==> src/rtl/clk_toggle_monitor.sv <==
// rtl/clk_toggle_monitor.sv - windowed per-channel rising-edge counter with valid/ready readout
// Define CLK_TOGGLE_MONITOR_SYNC_EN to add a two-flop synchronizer ahead of the edge registers.
module clk_toggle_monitor #(
    parameter int NCH   = 6,
    parameter int CNT_W = 8,
    parameter int WIN_W = 16,
    localparam int CH_W = (NCH > 1) ? $clog2(NCH) : 1
) (
    input  logic             clk,
    input  logic             rst,
    input  logic [NCH-1:0]   sig_in,
    input  logic             start,
    input  logic [WIN_W-1:0] win_len,
    output logic             busy,
    output logic             rpt_valid,
    input  logic             rpt_ready,
    output logic [CH_W-1:0]  rpt_chan,
    output logic [CNT_W-1:0] rpt_count,
    output logic             rpt_last
);

    typedef enum logic [1:0] {IDLE, MEAS, RPT} state_t;

    localparam logic [CH_W-1:0] LAST_IDX = CH_W'(NCH - 1);

    state_t           state, state_next;
    logic [NCH-1:0]   s, s_d, edge_det;
    logic [CNT_W-1:0] cnt [NCH];
    logic [CNT_W-1:0] cnt_next [NCH];
    logic [WIN_W-1:0] remaining, remaining_next;
    logic [CH_W-1:0]  idx, idx_next;

    logic             busy_n, valid_n, last_n;
    logic [CH_W-1:0]  chan_n;
    logic [CNT_W-1:0] count_n;

`ifdef CLK_TOGGLE_MONITOR_SYNC_EN
    logic [NCH-1:0] m;

    always_ff @(posedge clk) begin
        if (rst) begin
            m   <= '0;
            s   <= '0;
            s_d <= '0;
        end else begin
            m   <= sig_in;
            s   <= m;
            s_d <= s;
        end
    end
`else
    always_ff @(posedge clk) begin
        if (rst) begin
            s   <= '0;
            s_d <= '0;
        end else begin
            s   <= sig_in;
            s_d <= s;
        end
    end
`endif

    assign edge_det = s & ~s_d;

    always_ff @(posedge clk) begin
        if (rst) begin
            state     <= IDLE;
            remaining <= '0;
            idx       <= '0;
            for (int i = 0; i < NCH; i++) cnt[i] <= '0;
        end else begin
            state     <= state_next;
            remaining <= remaining_next;
            idx       <= idx_next;
            for (int i = 0; i < NCH; i++) cnt[i] <= cnt_next[i];
        end
    end

    always_comb begin
        state_next     = state;
        remaining_next = remaining;
        idx_next       = idx;
        for (int i = 0; i < NCH; i++) cnt_next[i] = cnt[i];
        case (state)
            IDLE: begin
                if (start) begin
                    state_next     = MEAS;
                    remaining_next = (win_len == '0) ? WIN_W'(1) : win_len;
                    idx_next       = '0;
                    for (int i = 0; i < NCH; i++) cnt_next[i] = '0;
                end
            end
            MEAS: begin
                for (int i = 0; i < NCH; i++) begin
                    if (edge_det[i] && (cnt[i] != '1)) cnt_next[i] = cnt[i] + 1'b1;
                end
                remaining_next = remaining - 1'b1;
                if (remaining == WIN_W'(1)) begin
                    state_next = RPT;
                    idx_next   = '0;
                end
            end
            RPT: begin
                if (rpt_ready) begin
                    if (idx == LAST_IDX) begin
                        state_next = IDLE;
                        idx_next   = '0;
                    end else begin
                        idx_next = idx + 1'b1;
                    end
                end
            end
            default: state_next = IDLE;
        endcase
    end

    // Outputs are computed from next-state values so the registered copies line up with state.
    always_comb begin
        busy_n  = (state_next != IDLE);
        valid_n = (state_next == RPT);
        chan_n  = valid_n ? idx_next : '0;
        count_n = valid_n ? cnt_next[idx_next] : '0;
        last_n  = valid_n && (idx_next == LAST_IDX);
    end

    always_ff @(posedge clk) begin
        if (rst) begin
            busy      <= 1'b0;
            rpt_valid <= 1'b0;
            rpt_chan  <= '0;
            rpt_count <= '0;
            rpt_last  <= 1'b0;
        end else begin
            busy      <= busy_n;
            rpt_valid <= valid_n;
            rpt_chan  <= chan_n;
            rpt_count <= count_n;
            rpt_last  <= last_n;
        end
    end

endmodule
==> config.mk <==
export PLATFORM = asap7
export DESIGN_NAME = clk_toggle_monitor
export DESIGN_NICKNAME = d
export VERILOG_FILES = /design/src/rtl/clk_toggle_monitor.sv
export SDC_FILE = /design/constraint.sdc
export NUM_CORES = 1
export LEC_CHECK = 0
export ABC_AREA = 1
export BUFFER_PORTS_ARGS = -buffer_cell BUFx2_ASAP7_75t_R
export CAP_MARGIN = 20
export CORE_MARGIN = 1
export CORE_UTILIZATION = 45
export CORNER = BC
export DETAILED_ROUTE_END_ITERATION = 12
export GPL_TIMING_DRIVEN = 0
export SLEW_MARGIN = 20
export SYNTH_ARGS = -nofsm -noshare
export SYNTH_HDL_FRONTEND = slang
export SYNTH_SLANG_ARGS = --single-unit
==> constraint.sdc <==
# times in ps, capacitances in fF
create_clock -name clk -period 290 [get_ports clk]
set_clock_uncertainty 15 [all_clocks]
set_input_delay 29 -clock clk [delete_from_list [all_inputs] [get_ports clk]]
set_output_delay 29 -clock clk [all_outputs]
set_load 1 [all_outputs]
* Yosys cells after proc, flatten, opt, wreduce, memory -nomap -nowiden *
Memories as Yosys holds them, arrays and structs flattened.
Index checks and enable logic that the tools add are counted.
Widths: inputs -> output; s select.

word-level totals
  memories = 1
  memory bits (writable) = 48
  output and inout port bits = 14
  register bits = 47

memory list
  memory  words  bits a word  read ports  clocked after Yosys merged registers in  write ports  line  source
  cnt     6      8            6           0                                        6            28    logic [CNT_W-1:0] cnt [NCH];

cells by class
  reduce and logical (&&, ||, !) cells = 13
  add/subtract/negate cells = 8
  eq/ne operators = 13
  bitwise logic cells = 10
  $lt $le $gt $ge = 1
  mux-type cells = 33

operator list
  operator               number
  $mux 8                 14
  $pmux 48 s2            1
  $add 8x1->8 const B    6
  $mux 48                1
  $ne 8x8->1 const B     6
  $mux 16                2
  $pmux 16 s2            1
  $bmux 8 s3             1
  $eq 16x1->1 const B    1
  $logic_not 16->1       1
  $sub 16x1->16 const B  1
  $mux 3                 4
  $pmux 3 s3             1
  $mux 2                 4
  $logic_and 1x1->1      7
  $and 6x6->6            1
  $eq 3x3->1 const B     2
  $not 6->6              1
  $or 1x1->1             6
  $pmux 2 s3             1
  $eq 2x2->1 const B     2
  $ge 4x4->1 const B     1
  $not 3->4              1
  $reduce_bool 2->1      2
  8 further kinds        10

* Longest topological paths before layout *
Gate-level depths: netlist of the first run.

  depth after elaboration = 8
  depth in mapped cells = 12

* Least setup slack after synthesis of the first run *
OpenSTA, ideal clock, no wires.

  path kind = reg-to-reg
  start = reg state[0]
  end = reg rpt_count[7]
  cell stages (with the launch flop) = 11
  data required time = 261.0 ps
  slack = 50.3 ps
  arrival time = 210.7 ps
  cells stage by stage = DFFHQNx1 -> INVx3 -> OR3x1 -> OAI21x1 -> AOI21x1 -> OAI21x1 -> BUFx6f -> NOR2x1 -> NOR2x1 -> OAI21x1 -> AOI21x1

on the way
  longest elaborated chain between the ends = 6
  elaborated cells between the ends (all ways) = 17
  those cells by class = eq/ne: 3; mux: 10; bitwise: 2; reduce/logical: 2

RTL lines
  item                                                             line      source
  start: declaration                                               26        state_t state, state_next;
  start signal: assignment                                         72        state <= state_next;
  $eq 2x2->1, or another cell as far along                         84        case (state)
  $pmux 3 s3 or $mux 2 (tied branches)                             84, 104
  $not 3->4 (implied by the code) or $pmux 2 s3 (tied branches)    122, 84
  $bmux 8 s3 or $eq 2x2->1 (tied branches)                         122, 120
  $mux 8 (implied by the code) or $not 1->1 (tied branches)        -
  $mux 8 (implied by the code) or $reduce_or 2->1 (tied branches)  -
  end signal: assignment                                           137       rpt_count <= count_n;
  end: declaration                                                 18        output logic [CNT_W-1:0] rpt_count,

Parallel ways exist; a longest one is shown, timed or not. The select of a mux whose other input is x is not followed.
A chain may end at the register's enable or synchronous reset.

* Worst setup path in the final report of the first run *
Same ends and word-level chain as after synthesis.

==> results of run 1 <==
timing repair:
item | 4_1_cts | 5_1_grt
hold buffers | 41 | 1
gates resized for setup | 1 | 1
hold endpoints to repair | 23 | 1
setup endpoints to repair | 4 | 7
setup buffers | 0 | 0
layer usage:
layer / track usage (%) / wire length [um]
M3: 19.7 / 988
M2: 21.4 / 823
M6: 0 / 0
M7: 0 / 0
M4: 1.91 / 109
M5: 1.58 / 35
metrics by stage:
step	total power [uW]	instance area, um2	hold slack [ps]
floorplan	721	90.4	16.2
global placement	755	96.2	22.3
detailed placement	757	96.2	22.2
CTS	1050	101	0.398
global route	1080	101	3.32
finish	1050	101	5.72
placed cells by master, fill, tap and decap left out, types with 9 or more instances in the layout:
master	synthesis	routed
NAND3x1	15	15
OR4x1	9	9
INVx1	103	103
OAI21x1	76	76
BUFx2	21	102
NAND2x1	77	77
NOR2x1	158	157
DFFHQNx1	94	93
OA21x2	26	26
AND3x1	13	13
BUFx4	0	9
AOI21x1	37	37
AOI22x1	10	10
AO21x1	27	27
AO32x1	11	11
AND2x2	57	57
report_power, final:
| group | switching, uW | total, uW | leakage (uW) | internal (uW) |
|---|---|---|---|---|
| Combinational | 139 | 232 | 0.0454 | 93.8 |
| Sequential | 15.3 | 519 | 0.0154 | 504 |
| Clock | 167 | 297 | 0.00132 | 130 |
| Total | 321 | 1050 | 0.0622 | 728 |
cell families after synthesis:
family          synth area share [%]
buf+inv                         8.24
flops                           30.3
xor+xnor                        1.42
simple gates                    35.3
compound gates                  24.7
critical path: cells and delay by family, from the launching register on:
family / cells / cell delay (ps)
simple gates: 3 / 58
compound gates: 5 / 81
buf+inv: 2 / 45
flops: 1 / 57
registers in the layout, indices dropped and copies added, names as in the netlist:
register / cells
rpt_count: 8
rpt_chan: 3
busy: 1
cnt: 48
s_d: 6
state: 2
remaining: 16
idx: 3
rpt_last: 1
s: 6
area by class of cell:
cell class              instances  area (um2)  area share [%]
inverters                     109        4.96            4.90
flip-flops and latches         94        27.4            27.1
plain buffers                  29        2.49            2.47
clock inverters                 2       0.146           0.144
well taps                     104        3.03            3.00
clock buffers                  14        1.57            1.56
repair buffers                 80        5.83            5.77
multi-input cells             549        55.6            55.0
how the worst max path moves through the flow:
stage,to,slack [ps],cells past startpoint
floorplan,rpt_count[7],50,10
global placement,rpt_count[5],-0.1,10
detailed placement,rpt_count[5],-2,10
CTS,rpt_count[2],9,10
global route,rpt_count[7],5,10
finish,rpt_count[7],17,10
==> metrics, run 1 <==
cell row count 52; Final Util 50.9%; post-synth top area cell DFFHQNx1; Reg-to-Reg Start state[0]; slowest CP cell DFFHQNx2; Fill cells 1,066; Die W 16.2 um; CP startpoint kind flop; worst slack at placement -1.65 ps; n_diodes 0; iteration-0 DRC count of the detailed router 94; Synth Instances 781; dominant synthesized flop cell DFFHQNx1; Max-cap violations 0; CORE AREA 199 um2; Synth top area share between 30% and 40%; register-to-register setup slack 17 ps; Inserted Clock Buffers 9; sequential fraction of the synthesis area 30.3%; hold_sp win_len[11]; Worst-Margin Slew just over 60 ps; CTS tree built; Initial Util 45.5%; detailed-route via count 6,594; max-slew violation count 0; first-pass GRT wire length 3100 um; Ports 40; clock sink count 94; CP max FO 10; synth cell count leaders NOR2x1 (158), INVx1 (103), DFFHQNx1 (94), NAND2x1 (77), OAI21x1 (76); Setup CP Type flop to flop; Seq cells post-synth 94; end of the worst hold path remaining[11]; VDD IR max roughly 2800 uV; Worst Path Required 312 ps; H-tree levels 3; Layout area overhead 11.8%; reg2reg path depth 10; post-synth cell types 36; largest net degree at the start of global routing 15; leakage 0.0622 uW; Worst path max stage delay 57 ps; share of layout cells above drive strength 1 27.1%; Setup WS post-layout 17.1 ps; r2r endpoint rpt_count[7]; worst-skew pair later-pin latency slightly below 50 ps; Clk Tree Root Cell BUFx4; die height roughly 16 um; final net count between 800 and 900; TNS Setup 0 ps; Inst Count DP ~900; worst rel slew slack 80.7%; DRT Pass-1 Iters 4; top-count cell post-synth NOR2x1; Placer Congestion approximately 0.57; Min-Delay Path Class primary input to flop; status completed; GR Overflow Total 0; All-Layer GR Usage 9.25%; Via density 6.72; DPL Wire Length about 1500 um; vias in the first global route roughly 6,300; crit end category flop; Tcrit/Tclk final 94.1%; RSZ-0062 raised after global routing false; Hold Crit Depth 5; Ys Warns 1; Synth area leaders DFFHQNx1 (30%), NOR2x1 (15%), OAI21x1 (9.8%), NAND2x1 (7.4%), AND2x2 (5.5%); Async SR Flop Fraction 0%; ordered list of cells on the worst path INVx3, OR3x1, OAI21x1, AOI21x1, OAI21x1, BUFx6f, NOR2x1, NOR2x1, OAI21x1, AOI21x1; Final min period roughly 270 ps; syn_nets between 800 and 900; port bufs 38; synthesized area about 90 um2; Pwr per Cell Area around 10,000 nW/um2; fin cells 981; fmax 3660 MHz; crit path launch state[0]; CP most frequent cell OAI21x1; Fin. Hold Viols 0; Avg Cell Area, Syn 0.116 um2; crit path DAT 295 ps; Clock Path Buffers 2; DRC 0; drt wl/cell around 2.0 um; Detail Route Antenna Nets 0; routed wire length 1960 um; die area 262 um2; Clock transition at path regs 20 ps; Setup Viol. Count Final 0
Power figures use the tool's default switching activity.
==> inputs of run 2 (changes only) <==
Settings changed: ABC_AREA 1 to not set, BUFFER_PORTS_ARGS -buffer_cell BUFx2_ASAP7_75t_R to -buffer_cell BUFx4_ASAP7_75t_R, PLACE_DENSITY set to 0.67.
Clock period 290 ps to 230 ps, I/O delays scaled along.
==> metrics, run 2 <==
Switching Fraction 26.1%; Final min period 253 ps; vias in the first global route 6,145; clock sink count 94; Fill cells 908; DRC 0; H-tree levels 3; CP max FO 8; syn_nets 674; crit end category flop; first-pass GRT wire length 3120 um; CORE AREA 176 um2; cell row count 49; fin cells 903; max FFs per register 48; Initial Util 45.4%; Inserted Clock Buffers 9; crit path DAT 287 ps; DPL Wire Length 1410 um; dominant synthesized flop cell DFFHQNx1; Hold Crit Depth 4; Pwr per Cell Area between 10,000 and 15,000 nW/um2; post-synth cell types ~40; clock network power share about two fifths; synthesized area approximately 80 um2; DRT Pass-1 Iters 4; Layout area overhead 27.1%; post-synth top area cell DFFHQNx1; VDD IR max roughly 5300 uV; switching power 397 uW; die height 15.3 um; Reg with most FFs cnt; Synth area leaders DFFHQNx1 (34%), NOR2x1 (6.9%), AND2x2 (4.9%), AO21x1 (4.3%), INVx1 (4.3%); hold_sp rst; Flop pwr share a little over two fifths; largest net degree at the start of global routing 18; worst rel slew slack 82.6%; biggest registers after layout cnt: 48 flops, remaining: 16 flops, rpt_count: 8 flops; synth cell count leaders DFFHQNx1 (94), INVx1 (78), NOR2x1 (63), AND2x2 (45), AO21x1 (39); Die W 15.3 um; iteration-0 DRC count of the detailed router 181; Async SR Flop Fraction 0%; worst-skew pair later-pin latency 52 ps; fmax between 3000 and 4000 MHz; Max-cap violations 0; status finished with violations; Final Util 57.7%; end of the worst hold path remaining[10]; most frequent cells in the layout DFFHQNx1 (88), INVx1 (78), NOR2x1 (61); n_diodes 0; sequential fraction of the synthesis area 34.4%; routed wire length 2070 um; CTS tree built; failing checks setup timing; GR Overflow Total 0; final net count slightly above 800; Ys Warns 1; Synth top area share 34.4%; Reg-to-Reg Start state[0]; RSZ-0062 raised after global routing true; detailed-route via count 6,780; Worst-Margin Slew ~56 ps; Setup Viol. Count Final 11; Worst Path Required about 260 ps; Setup CP Type flop to flop; Clk Tree Root Cell BUFx4; reg2reg path depth 7; Seq cells post-synth 94; leakage ~0.07 uW; Inst Count DP 784; All-Layer GR Usage approximately 11%; Fin. Hold Viols 0; port bufs 38; Avg Cell Area, Syn between 0.1 and 0.15 um2; r2r endpoint rpt_count[2]; Synth Instances 648; commonest non-fill, non-tap cell in the layout DFFHQNx1; Via density 7.51; Min-Delay Path Class primary input to flop; CP startpoint kind flop; Comb power frac between 10% and 20%; top-count cell post-synth DFFHQNx1; register-to-register setup slack -23 ps; Int Pwr 1120 uW; Setup WS post-layout -23.1 ps; share of layout cells above drive strength 1 43.1%; Tcrit/Tclk final 110%; Clock transition at path regs 25 ps; Placer Congestion 0.611; Detail Route Antenna Nets 0; max-slew violation count 0; die area 235 um2; drt wl/cell 2.29 um; Clock Path Buffers 2; Ports 40
run 2: metrics by stage:
step,worst slack (ps),cell area (um2),hold WS [ps],setup TNS [ps],total power (uW)
2_1_floorplan,-13.0,80.6,10.2,-84.5,843
3_3_place_gp,-37.0,87.3,22.4,-558,887
3_5_place_dp,-36.5,87.3,21.6,-559,888
4_1_cts,-20.1,98.6,0.919,-149,1500
5_1_grt,-23.6,101,0.285,-204,1550
6_report,-23.1,101,3.10,-179,1520
run 2: layout make-up:
type / count / area [um2] / share of cell area, %
sequential: 94 / 27.5 / 27.1
tap: 98 / 2.86 / 2.82
clock buffer: 13 / 2.67 / 2.63
multi-input combinational: 443 / 47.8 / 47.1
inverter: 80 / 3.54 / 3.49
clock inverter: 3 / 0.744 / 0.733
buffer: 32 / 3.85 / 3.79
timing repair buffer: 140 / 12.5 / 12.3
run 2: how the worst max path moves through the flow:
stage	start	endpoint	cells after the start
4_1_cts	state[0]	rpt_count[2]	8
3_3_place_gp	state[0]	rpt_count[1]	9
3_5_place_dp	state[0]	rpt_count[1]	9
2_1_floorplan	remaining[1]	rpt_count[2]	8
5_1_grt	state[0]	rpt_count[7]	9
6_report	state[0]	rpt_count[2]	7
run 2: routing by layer:
| metal | GRT usage, % | routed length (um) | vias up |
|---|---|---|---|
| M1 | - | - | 2582 |
| M2 | 24.8 | 755 | 3673 |
| M3 | 22.3 | 1030 | 461 |
| M4 | 2.43 | 221 | 64 |
| M5 | 3.19 | 63 | 0 |
| M6 | 0 | 0 | 0 |
| M7 | 0 | 0 | - |
run 2: power by group through the flow:
stage          clock network, uW  logic [uW]  registers, uW
2_1_floorplan                  0         165            677
3_3_place_gp                   0         206            680
3_5_place_dp                   0         207            681
4_1_cts                      585         259            652
5_1_grt                      606         290            654
6_report                     584         281            653
run 2: critical path, cell delays in order, from the launching register on:
cell and delay [ps]:
DFFHQNx2 56, NOR2x1 16, AND5x2 29, AO32x1 29, AND2x4 21, AND3x4 24, OA211x2 29, OR3x2 25
run 2: logic make-up after synthesis:
logic type	synth area share, %
simple gates	33.5
xor+xnor	1.81
compound gates	22.6
flops	34.4
buf+inv	7.80
run 2: repair_timing:
item	in CTS	in global routing
cloned	2	0
hold buffers	40	2
pin swaps	16	19
endpoints found under the hold margin	28	2
setup buffers	37	22
gates resized for setup	36	16
setup endpoints to repair	27	19
==> inputs of run 3 (changes only) <==
Settings changed: BUFFER_PORTS_ARGS -buffer_cell BUFx4_ASAP7_75t_R to -buffer_cell BUFx2_ASAP7_75t_R, PLACE_DENSITY 0.67 to 0.73, SETUP_SLACK_MARGIN set to 2.0.
==> metrics, run 3 (synthesized netlist as in run 2, its figures left out) <==
Via density 7.61; crit end category flop; Clk Tree Root Cell BUFx4; DPL Wire Length 1390 um; CP most frequent cell BUFx6f; Fill cells 835; leakage just under 0.07 uW; detailed-route via count approximately 6,900; ordered list of cells on the worst path INVx2, BUFx6f, OA21x2, BUFx6f, AND3x4, NAND2x1, AO32x1, OA211x2, OR3x2; final net count 833; Detail Route Antenna Nets 0; Layout area overhead 25.1%; die area ~230 um2; Inserted Clock Buffers 9; crit path buf inv count 3; max FFs per register 48; GR Overflow Total 0; Min-Delay Path Class primary input to flop; first-pass GRT wire length 3170 um; Crit path max-delay family compound AO/OA/AOI/OAI gates; port bufs 38; VDD IR max 5790 uV; share of layout cells above drive strength 1 43.3%; commonest non-fill, non-tap cell in the layout BUFx2; n_diodes 0; Worst path max stage delay 57 ps; largest net degree at the start of global routing 16; CP max FO 6; Reg with most FFs cnt; drt wl/cell 2.33 um; biggest registers after layout cnt: 48 flops, remaining: 16 flops, rpt_count: 8 flops; Inst Count DP 784; DRC 0; Final min period about 250 ps; Tcrit/Tclk final 109%; Max-cap violations 0; Worst Path Required 264 ps; Clock Path Buffers 2; worst rel slew slack 82.5%; DRT Pass-1 Iters 4; Die W 15.3 um; failing checks setup timing; routed wire length 2120 um; die height 15.3 um; most frequent cells in the layout BUFx2 (100), DFFHQNx1 (87), INVx1 (78); Setup WS post-layout -20.2 ps; slowest CP cell DFFHQNx2; worst-skew pair later-pin latency between 50 and 60 ps; Clock transition at path regs around 23 ps; vias in the first global route 6,285; Ports 40; fmax 4000 MHz; clock sink count 94; CORE AREA 176 um2; Setup CP Type flop to flop; Setup Viol. Count Final 13; RSZ-0062 raised after global routing true; H-tree levels 3; Pwr per Cell Area 13,900 nW/um2; cell row count 49; Initial Util 45.4%; Worst-Margin Slew between 50 and 60 ps; fin cells 910; max-slew violation count 0; crit path DAT 284 ps; Placer Congestion ~0.61; iteration-0 DRC count of the detailed router 185; CTS tree built; TNS Setup -167 ps; Fin. Hold Viols 0; status finished with violations; All-Layer GR Usage a little over a tenth; CP startpoint kind flop
## run 3: cell types whose count changed in the layout (fill, tap and decap cells not counted), moves of 2 or more
| cell | delta |
|---|---|
| BUFx2 | +45 |
| BUFx4 | -37 |
| BUFx24 | -3 |
| BUFx3 | -3 |
| AND2x2 | +2 |
| AND2x4 | -2 |
| BUFx12 | +2 |
| BUFx12f | +2 |
| BUFx4f | +2 |
| CKINVDCx5p33 | -2 |
## run 3: area by class of cell
type	instances	area [um2]	share of cell area (%)
Multi-Input combinational cell	443	47.6	47.7
Sequential cell	94	27.5	27.6
Timing Repair Buffer	148	12.2	12.2
Buffer	31	3.86	3.87
Inverter	80	3.54	3.55
Tap cell	98	2.86	2.86
Clock buffer	14	2.06	2.06
Clock inverter	2	0.190	0.190
## run 3: worst reg2reg max path: stages, from the launching register on
cell and delay, ps:
DFFHQNx2 57, INVx2 15, BUFx6f 17, OA21x2 25, BUFx6f 18, AND3x4 21
NAND2x1 6, AO32x1 24, OA211x2 25, OR3x2 25
## run 3: worst paths after layout
path / startpoint / endpoint / slack (ps) / cells past startpoint
max: state[0] / rpt_count[1] / -20 / 9
min: win_len[14] / remaining[14] / 1 / 5
max reg2reg: state[0] / rpt_count[1] / -20 / 9
min reg2reg: s[5] / s_d[5] / 21 / 1
## run 3: metrics by stage
step | utilization (%) | hold slack, ps | setup slack, ps | power [uW] | cell area, um2
3_5_place_dp | 49.0 | 21.7 | -36.2 | 882 | 86.2
3_3_place_gp | 49.0 | 21.8 | -35.4 | 879 | 86.2
4_1_cts | 55.6 | 0.176 | -17.1 | 1370 | 97.7
5_1_grt | 56.8 | 1.07 | -21.5 | 1420 | 99.9
6_report | 56.8 | 1.05 | -20.2 | 1390 | 99.9
2_1_floorplan | - | 10.2 | -13.0 | 843 | 80.6
## run 3: per-layer routing
| metal | up-vias | routed length (um) | track usage, % |
|---|---|---|---|
| M7 | - | 0 | 0 |
| M6 | 0 | 0 | 0 |
| M5 | 0 | 49 | 2.14 |
| M4 | 60 | 237 | 3.03 |
| M3 | 516 | 1080 | 23.1 |
| M2 | 3752 | 752 | 24.4 |
| M1 | 2595 | - | - |
## run 3: what timing repair did
action / CTS / global route
endpoints found under the setup margin: 28 / 18
pin swaps: 16 / 20
hold buffers: 47 / 0
resized for setup: 38 / 16
cloned: 5 / 1
endpoints found under the hold margin: 28 / 0
setup buffers: 41 / 17
## run 3: where the power goes
| group | internal (uW) | switching (uW) |
|---|---|---|
| combinational | 144 | 132 |
| clock | 237 | 226 |
| sequential | 633 | 19.7 |
| total | 1010 | 378 |
